===== src/rtl/fetch_unit.sv =====
// Instruction fetch stage: PC register, IF/ID latch and BOOT/RUN/HALT control.
// Optional FETCH_PERF_CNT_EN adds a saturating count of valid captures.
module fetch_unit #(
    parameter int          MEM_DEPTH   = 52,
    parameter logic [5:0]  HALT_OPCODE = 6'b111111
) (
    input  logic        reloj,
    input  logic        reset,
    input  logic        stall,
    input  logic        flush,
    input  logic        jump,
    input  logic [5:0]  jump_target,
    input  logic        branch_taken,
    input  logic [15:0] branch_offset,
    output logic [5:0]  imem_addr,
    input  logic [31:0] imem_data,
    output logic [31:0] ifid_instr,
    output logic [5:0]  ifid_pc_plus1,
    output logic        ifid_valid,
`ifdef FETCH_PERF_CNT_EN
    output logic [15:0] fetch_count,
`endif
    output logic        halted
);
    typedef enum logic [1:0] {BOOT, RUN, HALT} state_t;

    state_t      state, state_n;
    logic [5:0]  pc, pc_n, pc_seq, br_tgt, pcp1_n;
    logic [31:0] instr_n;
    logic        valid_n, cap;

    // Targets outside the populated memory fall back to address 0.
    function automatic logic [5:0] clamp(input logic [5:0] t);
        return ({26'd0, t} >= MEM_DEPTH) ? 6'd0 : t;
    endfunction

    assign pc_seq    = (pc == 6'(MEM_DEPTH - 1)) ? 6'd0 : pc + 6'd1;
    assign br_tgt    = clamp(ifid_pc_plus1 + branch_offset[5:0]);
    assign imem_addr = pc;
    assign halted    = (state == HALT);

    always_comb begin
        state_n = state;
        pc_n    = pc;
        instr_n = ifid_instr;
        pcp1_n  = ifid_pc_plus1;
        valid_n = ifid_valid;
        cap     = 1'b0;
        case (state)
            BOOT: begin
                state_n = RUN;
                valid_n = 1'b0;
            end
            RUN: begin
                if (jump) begin
                    pc_n    = clamp(jump_target);
                    valid_n = 1'b0;
                end else if (branch_taken) begin
                    pc_n    = br_tgt;
                    valid_n = 1'b0;
                end else if (stall) begin
                    if (flush) valid_n = 1'b0;
                end else if (flush) begin
                    pc_n    = pc_seq;
                    pcp1_n  = pc_seq;
                    instr_n = 32'd0;
                    valid_n = 1'b0;
                end else begin
                    // Normal capture; a halt word is still delivered valid.
                    cap     = 1'b1;
                    pc_n    = pc_seq;
                    pcp1_n  = pc_seq;
                    instr_n = imem_data;
                    valid_n = 1'b1;
                    if (imem_data[31:26] == HALT_OPCODE) state_n = HALT;
                end
            end
            HALT: valid_n = 1'b0;
            default: state_n = BOOT;
        endcase
    end

    always_ff @(posedge reloj) begin
        if (reset) begin
            state         <= BOOT;
            pc            <= 6'd0;
            ifid_instr    <= 32'd0;
            ifid_pc_plus1 <= 6'd0;
            ifid_valid    <= 1'b0;
        end else begin
            state         <= state_n;
            pc            <= pc_n;
            ifid_instr    <= instr_n;
            ifid_pc_plus1 <= pcp1_n;
            ifid_valid    <= valid_n;
        end
    end

`ifdef FETCH_PERF_CNT_EN
    always_ff @(posedge reloj) begin
        if (reset)                            fetch_count <= 16'd0;
        else if (cap && fetch_count != 16'hFFFF) fetch_count <= fetch_count + 16'd1;
    end
`endif
endmodule


===== config.mk =====
export PLATFORM = ihp-sg13g2
export DESIGN_NAME = fetch_unit
export DESIGN_NICKNAME = d
export VERILOG_FILES = /design/src/rtl/fetch_unit.sv
export SDC_FILE = /design/constraint.sdc
export NUM_CORES = 1
export LEC_CHECK = 0
export ABC_AREA = 1
export BUFFER_PORTS_ARGS = -buffer_cell sg13g2_buf_2
export CAP_MARGIN = 20
export CELL_PAD_IN_SITES_DETAIL_PLACEMENT = 1
export CELL_PAD_IN_SITES_GLOBAL_PLACEMENT = 2
export CORE_UTILIZATION = 30
export CTS_CLUSTER_SIZE = 7
export DETAILED_ROUTE_END_ITERATION = 6
export PLACE_DENSITY_LB_ADDON = 0.25
export SYNTH_ARGS = -nofsm -noshare
export SYNTH_HDL_FRONTEND = slang
export SYNTH_SLANG_ARGS = --single-unit

===== constraint.sdc =====
create_clock -name reloj -period 1.6 [get_ports reloj]
set_input_delay 0.16 -clock reloj [delete_from_list [all_inputs] [get_ports reloj]]
set_output_delay 0.16 -clock reloj [all_outputs]
set_load 0.03 [all_outputs]

===== ihp-sg13g2_excerpts/config.mk =====
# Excerpt of ihp-sg13g2/config.mk
# The design's config.mk overrides what is set with ?=.
export DONT_USE_CELLS += \
sg13g2_lgcp_1 \
sg13g2_sighold \
sg13g2_slgcp_1 \
sg13g2_dfrbp_2
export CORE_MARGIN ?= 17.5
export PLACE_DENSITY ?= 0.65
export MIN_ROUTING_LAYER    ?= Metal2
export MAX_ROUTING_LAYER    ?= Metal5

===== ihp-sg13g2_excerpts/tech.lef =====
# Excerpt of ihp-sg13g2/lef/sg13g2_tech.lef
LAYER Metal1
  TYPE ROUTING ;
  DIRECTION HORIZONTAL ;
  PITCH 0.42 ;
  WIDTH 0.16 ;
END Metal1
LAYER Metal2
  TYPE ROUTING ;
  DIRECTION VERTICAL ;
  PITCH 0.48 ;
  WIDTH 0.20 ;
END Metal2
LAYER Metal3
  TYPE ROUTING ;
  DIRECTION HORIZONTAL ;
  PITCH 0.42 ;
  WIDTH 0.20 ;
END Metal3
LAYER Metal4
  TYPE ROUTING ;
  DIRECTION VERTICAL ;
  PITCH 0.48 ;
  WIDTH 0.20 ;
END Metal4
LAYER Metal5
  TYPE ROUTING ;
  DIRECTION HORIZONTAL ;
  PITCH 0.42 ;
  WIDTH 0.20 ;
END Metal5
# Excerpt of ihp-sg13g2/lef/sg13g2_stdcell.lef
SITE CoreSite
  CLASS CORE ;
  SIZE 0.48 BY 3.78 ;
END CoreSite

===== ihp-sg13g2_excerpts/setRC.tcl =====
# Excerpt of ihp-sg13g2/setRC.tcl
# kohm/um and pF/um, for estimates until the routed wires are extracted.
set_layer_rc -layer Metal2 -resistance 2.53519E-03 -capacitance 1.69121E-04
set_layer_rc -layer Metal3 -resistance 1.54329E-03 -capacitance 1.82832E-04
set_layer_rc -layer Metal4 -resistance 6.31424E-04 -capacitance 1.66454E-04
set_layer_rc -layer Metal5 -resistance 6.84051E-04 -capacitance 8.57431E-05
set_wire_rc -signal -resistance 2.07259E-03 -capacitance 1.73072E-04
set_wire_rc -clock -resistance 2.48603E-03 -capacitance 1.44812E-04

===== ihp-sg13g2_excerpts/cells.lib =====
/* Parts of the Liberty data used for synthesis and timing (excerpt, values as in the source).
   Cells: for some kinds of gate, the type with the most total area after synthesis of the first
   run. It also covers part of the worst setup path after layout of the first run. Some of that
   path's arcs have their delay table, with only the index points near the path's slews and loads.
   Of an arc's conditions, only those that set its delay on the path are kept. Other cells,
   attributes and tables are omitted. */
/* ihp-sg13g2/lib/sg13g2_stdcell_typ_1p20V_25C.lib */
library (sg13g2_stdcell_typ_1p20V_25C) {
  delay_model : table_lookup;
  capacitive_load_unit (1,pf);
  leakage_power_unit : "1pW";
  time_unit : "1ns";
  voltage_unit : "1V";
  input_threshold_pct_fall : 50;
  input_threshold_pct_rise : 50;
  nom_temperature : 25;
  nom_voltage : 1.2;
  output_threshold_pct_fall : 50;
  output_threshold_pct_rise : 50;
  slew_lower_threshold_pct_fall : 20;
  slew_lower_threshold_pct_rise : 20;
  slew_upper_threshold_pct_fall : 80;
  slew_upper_threshold_pct_rise : 80;
  operating_conditions (sg13g2_stdcell_typ_1p20V_25C) {
    process : 1;
    temperature : 25;
    voltage : 1.2;
  }
  lu_table_template (TIMING_DELAY_7x7ds1) {
    variable_1 : input_net_transition;
    variable_2 : total_output_net_capacitance;
  }
  cell (sg13g2_a22oi_1) {
    area : 10.8486;
    cell_leakage_power : 138.865;
    pin (Y) {
      direction : "output";
      function : "!((A1*A2)+(B1*B2))";
      max_capacitance : 0.3;
    }
    pin (A1) {
      direction : "input";
      capacitance : 0.00310361;
      rise_capacitance : 0.00308057;
      fall_capacitance : 0.00312665;
    }
    pin (A2) {
      direction : "input";
      capacitance : 0.00309569;
      rise_capacitance : 0.00314706;
      fall_capacitance : 0.00304433;
    }
    pin (B1) {
      direction : "input";
      capacitance : 0.00303787;
      rise_capacitance : 0.00317505;
      fall_capacitance : 0.0029007;
    }
    pin (B2) {
      direction : "input";
      capacitance : 0.00301539;
      rise_capacitance : 0.00307879;
      fall_capacitance : 0.002952;
    }
  }
  cell (sg13g2_dfrbpq_1) {
    area : 48.9888;
    cell_leakage_power : 510.516;
    pin (Q) {
      direction : "output";
      function : "IQ";
      max_capacitance : 0.3;
      timing () {
        related_pin : "CLK";
        timing_sense : non_unate;
        timing_type : rising_edge;
        cell_rise (TIMING_DELAY_7x7ds1) {
          index_1 ("0.0186, 0.0966");
          index_2 ("0.0234, 0.039");
          values ( \
            "0.221556, 0.264872", \
            "0.259702, 0.303134" \
          );
        }
      }
    }
    pin (CLK) {
      direction : "input";
      capacitance : 0.00276968;
      rise_capacitance : 0.00296935;
      fall_capacitance : 0.00253673;
    }
    pin (D) {
      direction : "input";
      capacitance : 0.00141962;
      rise_capacitance : 0.00140953;
      fall_capacitance : 0.00142972;
    }
    pin (RESET_B) {
      direction : "input";
      capacitance : 0.00508666;
      rise_capacitance : 0.00509659;
      fall_capacitance : 0.00507838;
    }
    ff (IQ,IQN) {
      clear : "RESET_B'";
      clocked_on : "CLK";
      next_state : "D";
    }
  }
  cell (sg13g2_nand2_2) {
    area : 10.8864;
    pin (Y) {
      direction : "output";
      function : "!(A*B)";
      max_capacitance : 0.6;
      timing () {
        related_pin : "A";
        timing_sense : negative_unate;
        timing_type : combinational;
        cell_fall (TIMING_DELAY_7x7ds1) {
          index_1 ("0.0186, 0.0966, 0.174, 0.3294");
          index_2 ("0.001, 0.0468");
          values ( \
            "0.027759, 0.128487", \
            "0.0486642, 0.169885", \
            "0.0604594, 0.205843", \
            "0.0763355, 0.262417" \
          );
        }
      }
    }
    pin (A) {
      direction : "input";
      capacitance : 0.00559162;
      rise_capacitance : 0.00568422;
      fall_capacitance : 0.00549903;
    }
    pin (B) {
      direction : "input";
      capacitance : 0.00571313;
      rise_capacitance : 0.00595231;
      fall_capacitance : 0.00547395;
    }
  }
  cell (sg13g2_nor2_1) {
    area : 7.2576;
    cell_leakage_power : 82.9235;
    pin (Y) {
      direction : "output";
      function : "!(A+B)";
      max_capacitance : 0.3;
    }
    pin (A) {
      direction : "input";
      capacitance : 0.00304068;
      rise_capacitance : 0.00301218;
      fall_capacitance : 0.00306918;
    }
    pin (B) {
      direction : "input";
      capacitance : 0.00291906;
      rise_capacitance : 0.00299277;
      fall_capacitance : 0.00284534;
    }
  }
  cell (sg13g2_o21ai_1) {
    area : 9.072;
    pin (Y) {
      direction : "output";
      function : "!((A1+A2)*B1)";
      max_capacitance : 0.3;
      timing () {
        related_pin : "A1";
        timing_sense : negative_unate;
        timing_type : combinational;
        cell_rise (TIMING_DELAY_7x7ds1) {
          index_1 ("0.0186, 0.0966");
          index_2 ("0.001, 0.0234");
          values ( \
            "0.0668415, 0.223627", \
            "0.0953483, 0.256032" \
          );
        }
      }
    }
    pin (A1) {
      direction : "input";
      capacitance : 0.00337155;
      rise_capacitance : 0.00346418;
      fall_capacitance : 0.00327892;
    }
    pin (A2) {
      direction : "input";
      capacitance : 0.0033406;
      rise_capacitance : 0.00352754;
      fall_capacitance : 0.00315366;
    }
    pin (B1) {
      direction : "input";
      capacitance : 0.00320963;
      rise_capacitance : 0.00329962;
      fall_capacitance : 0.00311964;
    }
  }
  cell (sg13g2_xor2_1) {
    area : 14.5152;
    pin (X) {
      direction : "output";
      function : "(A^B)";
      max_capacitance : 0.3;
      timing () {
        related_pin : "B";
        timing_sense : positive_unate;
        timing_type : combinational;
        when : "!A";
        cell_rise (TIMING_DELAY_7x7ds1) {
          index_1 ("0.0186, 0.0966");
          index_2 ("0.001, 0.0234");
          values ( \
            "0.0748588, 0.203347", \
            "0.106176, 0.236836" \
          );
        }
      }
    }
    pin (A) {
      direction : "input";
      capacitance : 0.00574527;
      rise_capacitance : 0.00581365;
      fall_capacitance : 0.00567688;
    }
    pin (B) {
      direction : "input";
      capacitance : 0.00513561;
      rise_capacitance : 0.00521677;
      fall_capacitance : 0.00505445;
    }
  }
}

# Word-level counts from Yosys, hierarchy flattened
# Index checks and enable logic that the tools add are counted.
# totals
ff_bits	47
latch_bits	0
mem_bits_rw	0
romBits	0
memories	0
# classes
n_addsub	2
n_mul	0
div_mod_pow	0
magnitude_cmp	2
eq_ne	11
n_shift	0
n_mux	19
n_bitwise	4
n_reduce_logical	7
# ops
operator	n
two-way mux 6 bit	6
two-way mux 32 bit	1
equality test 6 bit (second input constant)	2
greater-or-equal comparator 6 bit (second input constant)	2
two-way mux 2 bit	5
!= test 2 bit (second input constant)	5
adder 6 x 1 -> 6 bit (second input constant)	1
adder 6 bit	1
one-hot mux 2 bit (3 select lines)	1
AND reduction 6 bit	1
two-way mux 1 bit	5
!= test 5 bit (second input constant)	1
inverter 1 bit	4
AND reduction 2 bit	2
AND reduction 4 bit	1
!= test 3 x 1 -> 1 bit (second input constant)	1
equality test 2 x 1 -> 1 bit (second input constant)	1
equality test 2 bit (second input constant)	1
logical NOT 2 bit	1
one-hot mux 1 bit (2 select lines)	1
nonzero test 2 bit	1
OR reduction 2 bit	1

# Longest topological paths before layout
# Gate-level depths: netlist of the first run.
# logic_depth
ltp_word	7
ltp_mapped	13
depth_no_buf	13

# Worst setup path after synthesis of the first run
# No wires, ideal clock.
# synth_timing
path_kind	register to register
start	reg ifid_pc_plus1[0]
end	reg pc[1], in the netlist imem_addr[1]
setup_time_ps	125
t_arrival_ps	1131
required_time_ps	1475
slack_ps	344
stages_incl_launch_ff	14
cell_sequence	dfrbpq_1 -> nand2_2 -> o21ai_1 -> nand2_1 -> nand2_2 -> nand2_2 -> nand2_2 -> nand2_2 -> nand2_2 -> nand2_2 -> nand2_2 -> nand3_1 -> nand3_1 -> a21oi_1
# synth_between
elab_chain_cells	5
# synth_rtl
item	line	rtl
start: declaration	18	output logic [5:0] ifid_pc_plus1,
start signal: assignment	94	ifid_pc_plus1 <= pcp1_n;
adder 6 bit *	38	assign br_tgt = clamp(ifid_pc_plus1 + branch_offset[5:0]);
greater-or-equal comparator 6 bit	34	return ({26'd0, t} >= MEM_DEPTH) ? 6'd0 : t;
two-way mux 6 bit *	34	
two-way mux 6 bit *	58	end else if (branch_taken) begin
two-way mux 6 bit *	55	if (jump) begin
end signal: assignment	92	pc <= pc_n;
end: declaration	28	logic [5:0] pc, pc_n, pc_seq, br_tgt, pcp1_n;
# Every way passes the cells marked *; elsewhere a longest branch is shown, timed or not.
# A chain may end at the register's enable or synchronous reset.

# Final worst setup path of the first run
# Ends and elaborated chain as after synthesis.

# Use of the excerpt's cells after synthesis of the first run
# synth_cell_usage
cell	n	area_um2
dfrbpq_1	47	2302.5
nor2_1	47	341.1
a22oi_1	31	336.3
o21ai_1	18	163.3
xor2_1	8	116.1
nand2_2	9	98.0
types not in the excerpt (16)	96	789.3
all cells	256	4146.5

# Cell delays on the worst setup path of the routed design of the first run
# Loads are pin plus wire capacitance. Wire resistance can move a delay away from a plain table lookup.
# layout_path_start
path_kind	register to register
launch_clk_at_ns	0.2271
# layout_path_arcs
cell	arc	edge_in_out	wire_delay_in_ns	input_slew_ns	fanout	load_cap_pF	arc_delay_ns
dfrbpq_1	CLK->Q	rise->rise	0.0000	0.0444	4	0.0274	0.2452
nand2_2	A->Y	rise->fall	0.0003	0.1171	2	0.0124	0.0834
o21ai_1	A1->Y	fall->rise	0.0002	0.0624	2	0.0110	0.1537
nand2_1	A->Y	rise->fall	0.0001	0.1401	1	0.0062	0.0894
nand2_2	A->Y	fall->rise	0.0001	0.0657	2	0.0127	0.0522
nand2_2	A->Y	rise->fall	0.0001	0.0449	1	0.0077	0.0505
nand2_2	A->Y	fall->rise	0.0001	0.0471	2	0.0126	0.0461
xor2_1	B->X	rise->rise	0.0001	0.0439	2	0.0114	0.1448
nand3_1	C->Y	rise->fall	0.0001	0.1236	5	0.0209	0.2166
nand3_1	A->Y	fall->rise	0.0004	0.1936	1	0.0077	0.0958
a21oi_1	A1->Y	rise->fall	0.0001	0.0747	1	0.0027	0.0685
# layout_path_end
t_arrival_ns	1.4748
required_time_ns	1.7142
slack_ns	0.2394

==> results of run 1 <==
## cell families (layout without fill, tap and decap cells)
| logic type | Yosys count | in the layout | synth area share [%] |
|---|---|---|---|
| AOI/OAI and AO/OA | 67 | 67 | 16.1 |
| and+or+nand+nor | 98 | 98 | 19.5 |
| DFF | 47 | 47 | 55.5 |
| xor gates and xnor gates | 11 | 11 | 3.85 |
| buffers and inverters | 32 | 142 | 4.81 |
| other | 1 | 47 | 0.175 |
## power by group
group | switching (mW) | internal (mW) | total (mW)
logic | 0.134 | 0.0847 | 0.218
clock network | 0.255 | 0.209 | 0.465
registers | 0.0161 | 1.62 | 1.63
total | 0.405 | 1.91 | 2.32
## routing by layer
metal   GRT usage [%]  part of all wire (%)  routed length, µm  up-vias
Metal2           15.2                    54               5560      901
Metal1              -                     -                  -     1172
Metal3           10.0                    46               4740       14
Metal4              0                  0.58                 60        0
Metal5              0                     0                  0        -
## worst max-delay path: cells and delay by family, from the launching register on
family | cells | cell delay [ns]
simple gates | 7 | 0.64
flops | 1 | 0.25
compound gates | 2 | 0.22
xor+xnor | 1 | 0.14
## worst paths after layout
check / startpoint / end / slack, ns / cells after the start
max: ifid_pc_plus1[0]$_SDFFE_PP0P_ / imem_addr[1]$_SDFFE_PP0P_ / 0.24 / 10
min: imem_data[1] / ifid_instr[1]$_SDFFE_PP0P_ / 0.12 / 3
max reg2reg: ifid_pc_plus1[0]$_SDFFE_PP0P_ / imem_addr[1]$_SDFFE_PP0P_ / 0.24 / 10
min reg2reg: state[1]$_SDFFE_PP0P_ / state[0]$_SDFFE_PP0P_ / 0.28 / 1
## cell type report
cell class              count  area share (%)
clock inverters             1          0.0987
multi-input cells         176            29.7
tie cells                  47            6.19
flip-flops and latches     47            41.8
repair buffers            113            18.0
clock buffers               9            2.37
inverters                  19            1.88
## per-stage QoR
step           area, µm²  setup WS, ns  hold slack [ns]
2_1_floorplan       4480         0.344            0.251
3_3_place_gp        5380         0.283            0.277
3_5_place_dp        5380         0.227            0.279
4_1_cts             5510         0.216            0.101
5_1_grt             5510        0.0683           0.0905
6_report            5510         0.239            0.117
## state kept, by name (all words and copies together), names as in the netlist
signal,flops
ifid_instr,32
ifid_pc_plus1,6
ifid_valid,1
imem_addr,6
state,2
## placed cells by master, fill, tap and decap left out
cell,netlist,final
buf_2,1,95
nor2_1,47,47
dfrbpq_1,47,47
tiehi,1,47
a22oi_1,31,31
inv_1,19,20
o21ai_1,18,18
buf_1,12,18
a21oi_1,17,17
nand2_1,15,15
nand3_1,11,11
nand2_2,9,9
buf_4,0,9
xor2_1,8,8
nor2b_1,5,5
xnor2_1,3,3
nor3_1,3,3
nor2_2,2,2
nor4_1,2,2
nand3b_1,2,2
nand4_1,1,1
or2_1,1,1
a221oi_1,1,1
==> impl_metrics.py, run 1 <==
metrics = {
    "status": {
        "status": "complete, no violations",
    },
    "timing": {
        "finalSetupViolCount": 0,
        "drv_fanout": 0,
        "layout_min_cycle_time_ns": 1.36,
        "relSlewSlack_pct": 90.2,
        "fmax_mhz": 735,
        "tns_ns": 0,
        "rsz0062_at_grt": "no",
        "final_max_slew_viol_count": 0,
        "fin_crit_sh_pct": 85.0,
        "skew_ns": 0.00275,
        "hold_violations": 0,
        "tightest_slew_ns": 0.245,
    },
    "detailed_routing": {
        "drt_first_pass_iters": 4,
        "drc": 0,
        "postRouteAntennaNets": 0,
        "vias": 2087,
        "drtIter0Drc": 110,
        "routed_via_density": 5.07,
        "avgRoutedWirePerCell_um": 25.2,
        "finalWirelength_mm": 10.4,
    },
    "power": {
        "power_density_mw_per_mm2": 420,
        "power.leakage_nw": 467,
        "ir_drop_v": 0.00534,
        "finalPower_mw": 2.32,
    },
    "yosys": {
        "avgSynthCellArea_um2": 16.2,
        "syn_area_mm2": 0.00415,
        "synth_top_area_share_pct": 55.5,
        "synthDistinctLibCells": 22,
        "postSynthCellCount": 256,
        "yosysSeqAreaShare_pct": 55.5,
        "ys_ff_latch": 47,
        "ys_dominant_reg_cell": "dfrbpq_1",
        "netlist_top_cells_count": "dfrbpq_1 (47), nor2_1 (47), a22oi_1 (31)",
        "synth.area.top_cells": "dfrbpq_1 (56%), nor2_1 (8.2%), a22oi_1 (8.1%), o21ai_1 (3.9%), a21oi_1 (3.7%)",
        "ys_warn_count": 1,
        "yosys.area.top_type": "dfrbpq_1",
    },
    "min_path": {
        "min_path_type": "input pin to flip-flop",
    },
    "setup_path": {
        "start_kind": "flip-flop",
        "worst_path_most_repeated_cell": "nand2_2",
        "path_max_fanout": 5,
        "cp_slowest_cell": "dfrbpq_1",
        "worstPathRequired_ns": 1.71,
        "worstSetupPathType": "flip-flop to flip-flop",
        "cp_cell_sequence": "nand2_2 -> o21ai_1 -> nand2_1 -> nand2_2 -> nand2_2 -> nand2_2 -> xor2_1 -> nand3_1 -> nand3_1 -> a21oi_1",
        "critPathCaptureType": "flip-flop",
        "critPathMaxStageDelay_ns": 0.25,
        "arrival_ns": 1.47,
    },
    "placement": {
        "routabilityCongestion": 0.553,
        "dp_hpwl_mm": 8.66,
        "dp.cells": 402,
        "portBuffers": 95,
    },
    "floorplan": {
        "dieWidth_um": 153,
        "die_h_um": 153,
        "dieArea_mm2": 0.0233,
        "well_tap_count": 0,
        "rows": 30,
        "initial_utilization_pct": 31.2,
        "core_mm2": 0.0133,
        "pin_count": 106,
    },
    "global_route": {
        "antenna_found_initial": 0,
        "grt_pass1_vias": 2416,
        "grt_max_degree": 9,
        "grt_pass1_wl_mm": 15.9,
        "grtUsageTotal_pct": 6.15,
        "overflow": 0,
    },
    "clocking": {
        "root_buffer": "buf_4",
        "cts_setup_buffers": 0,
        "insertion_delay_ns": 0.23,
        "numCtsBuffers": 9,
        "clk_path_buf_depth": 2,
        "cts_hold_buf": 0,
        "htree_levels": 3,
        "clkTransAtPathRegs_ns": 0.05,
        "cts_resized": 0,
        "clock-sinks": 47,
        "cts_tree": "done",
    },
    "finish": {
        "area_growth_pct": 32.9,
        "final-seq-area_mm2": 0.00230,
        "final_nets": 473,
        "post-route-util_pct": 41.5,
        "drive_above_1_share_pct": 27.9,
        "diodes": 0,
        "multi_input_area_mm2": 0.00164,
        "fin_cells": 412,
        "num-fill-cells": 983,
    },
    "run": {
        "maxCapViolations": 0,
    },
}
No activity file was read; power rests on OpenSTA's default activity.
==> run 2: changes to the inputs <==
--- a/config.mk
+++ b/config.mk
@@ -13,7 +13,7 @@
 export CORE_UTILIZATION = 30
 export CTS_CLUSTER_SIZE = 7
 export DETAILED_ROUTE_END_ITERATION = 6
-export PLACE_DENSITY_LB_ADDON = 0.25
+export PLACE_DENSITY = 0.92
 export SYNTH_ARGS = -nofsm -noshare
 export SYNTH_HDL_FRONTEND = slang
 export SYNTH_SLANG_ARGS = --single-unit
==> run 2 against run 1 <==
Effect of this change:
- sequential share of layout area down 0.055 points
- critical path depth grew 3
- sequential power barely moved
- die area unchanged
- global-route usage is 0.10 points higher
- clock skew about the same
- setup slack worse by 0.0070 ns
- via count is 0.81% higher
- first-iteration DRC count is 0.91% higher
- register-to-register slack about the same
- critical endpoint is now imem_addr[5]$_SDFFE_PP0P_
==> impl_metrics.py, run 2 (synthesis gave the netlist of run 1 again) <==
metrics = {
    "status": {
        "status": "complete, no violations",
    },
    "clocking": {
        "cts_resized": 0,
        "cts_hold_buf": 0,
        "htree_levels": 3,
        "insertion_delay_ns": 0.24,
        "clk_path_buf_depth": 2,
        "clkTransAtPathRegs_ns": 0.05,
        "cts_tree": "done",
        "root_buffer": "buf_4",
        "numCtsBuffers": 9,
        "cts_setup_buffers": 0,
        "clock-sinks": 47,
    },
    "timing": {
        "hold_ws_ns": 0.112,
        "fin_crit_sh_pct": 85.5,
        "relSlewSlack_pct": 89.1,
        "final_max_slew_viol_count": 0,
        "skew_ns": 0.00306,
        "layout_min_cycle_time_ns": 1.37,
        "hold_violations": 0,
        "tns_ns": 0,
        "fmax_mhz": 731,
        "tightest_slew_ns": 0.273,
        "rsz0062_at_grt": "no",
        "finalSetupViolCount": 0,
        "drv_fanout": 0,
    },
    "detailed_routing": {
        "wl_metal2_mm": 5.81,
        "vias": 2104,
        "wl_metal3_mm": 4.46,
        "drc": 0,
        "avgRoutedWirePerCell_um": 25.0,
        "wl_metal4_um": 62,
        "finalWirelength_mm": 10.3,
        "postRouteAntennaNets": 0,
        "routed_via_density": 5.09,
        "drtIter0Drc": 111,
        "drt_first_pass_iters": 4,
    },
    "placement": {
        "place_area_mm2": 0.00539,
        "portBuffers": 95,
        "dp_hpwl_mm": 8.60,
        "routabilityCongestion": 0.548,
    },
    "power": {
        "power.leakage_nw": 466,
        "ir_drop_v": 0.00321,
        "power_density_mw_per_mm2": 421,
        "p_sw_uw": 415,
        "power_frac_comb_pct": 9.4,
        "p_clk_share_pct": 20.3,
        "sw_frac_of_total_pct": 17.8,
        "cellInternalPower_mw": 1.91,
        "seqPwrFrac_pct": 70.2,
    },
    "global_route": {
        "overflow": 0,
        "antenna_found_initial": 0,
        "grt_max_degree": 9,
        "grt_pass1_wl_mm": 16.3,
        "grt_use_metal3_pct": 9.49,
        "grtUsageTotal_pct": 6.26,
        "busiest_layer": "Metal2",
        "grt_use_metal4_pct": 0,
        "grt_pass1_vias": 2422,
        "use_metal2_pct": 16.4,
    },
    "setup_path": {
        "setup.worst_path.start": "ifid_pc_plus1[0]$_SDFFE_PP0P_",
        "reg2reg_depth": 13,
        "cp_slowest_cell": "dfrbpq_1",
        "start_kind": "flip-flop",
        "critPathMaxStageDelay_ns": 0.24,
        "timing.rr.start": "ifid_pc_plus1[0]$_SDFFE_PP0P_",
        "r2r_end": "imem_addr[5]$_SDFFE_PP0P_",
        "path_max_fanout": 5,
        "arrival_ns": 1.49,
        "worst_path_most_repeated_cell": "nand2_2",
        "worstSetupPathType": "flip-flop to flip-flop",
        "reg2reg_slack_ns": 0.23,
        "cp_cell_sequence": "nand2_2 -> o21ai_1 -> nand2_1 -> nand2_2 -> nand2_2 -> nand2_2 -> nand2_2 -> nand2_2 -> nand2_2 -> nand2_2 -> nand3_1 -> nand3_1 -> a21oi_1",
        "critPathCaptureType": "flip-flop",
        "worstPathRequired_ns": 1.72,
    },
    "floorplan": {
        "dieWidth_um": 153,
        "rows": 30,
        "initial_utilization_pct": 31.2,
        "pin_count": 106,
        "die_h_um": 153,
        "well_tap_count": 0,
        "dieArea_mm2": 0.0233,
        "core_mm2": 0.0133,
    },
    "finish": {
        "design_area_mm2": 0.00552,
        "largest_register": "ifid_instr",
        "largest_register_ffs": 32,
        "final_nets": 474,
        "area_growth_pct": 33.1,
        "diodes": 0,
        "drive_above_1_share_pct": 27.8,
        "layout_commonest_cell": "buf_2",
        "final_cell_mix": "buf_2 (95), nor2_1 (47), dfrbpq_1 (47), tiehi (47), a22oi_1 (31)",
    },
    "min_path": {
        "hp-start": "imem_data[9]",
        "min_path_type": "input pin to flip-flop",
        "min_path_cells": 3,
        "hold_path_end": "ifid_instr[9]$_SDFFE_PP0P_",
    },
    "run": {
        "maxCapViolations": 0,
    },
}
-- run 2: cell count changes in the layout (fill, tap and decap cells not counted), sizes merged --
| cell | previous run | this run |
|---|---|---|
| buf | 122 | 123 |
-- run 2: metal layers --
metal | part of all wire, % | vias up
Metal1 | - | 1176
Metal3 | 43 | 12
Metal5 | 0 | -
Metal4 | 0.60 | 0
Metal2 | 56 | 916
-- run 2: critical path: cells and delay by family (launching register included) --
family          cells  cell delay [ns]
simple gates       11             0.79
flops               1             0.24
compound gates      2             0.23
-- run 2: metrics by stage --
step / worst slack (ns) / cells / utilization, % / power, mW
after floorplan: 0.344 / 302 / - / 1.78
after global placement: 0.244 / 403 / 40.5 / 1.87
after detailed placement: 0.167 / 403 / 40.5 / 1.87
after CTS: 0.207 / 413 / 41.6 / 2.34
after global routing: 0.0612 / 413 / 41.6 / 2.42
final: 0.232 / 413 / 41.6 / 2.33
-- run 2: cell type report --
cell class,instances,area (µm²)
Tie cell,47,341
Multi-Input combinational cell,176,1640
Clock inverter,1,5.44
Inverter,19,103
Timing Repair Buffer,114,1000
Sequential cell,47,2300
Fill cell,983,7760
Clock buffer,9,131
-- run 2: power by group through the flow --
stage          registers (mW)  logic, mW  clock network, mW
6_report                 1.63      0.219              0.473
5_1_grt                  1.63      0.245              0.540
4_1_cts                  1.63      0.220              0.485
3_5_place_dp             1.66      0.218                  0
3_3_place_gp             1.66      0.213                  0
2_1_floorplan            1.68     0.0992                  0
-- run 2: worst max path at each step --
stage / cells past startpoint / slack, ns / to
2_1_floorplan: 13 / 0.34 / imem_addr[1]$_SDFFE_PP0P_
3_3_place_gp: 7 / 0.24 / ifid_instr[14]$_SDFFE_PP0P_
3_5_place_dp: 7 / 0.17 / ifid_instr[7]$_SDFFE_PP0P_
4_1_cts: 13 / 0.21 / imem_addr[5]$_SDFFE_PP0P_
5_1_grt: 13 / 0.06 / imem_addr[5]$_SDFFE_PP0P_
6_report: 13 / 0.23 / imem_addr[5]$_SDFFE_PP0P_
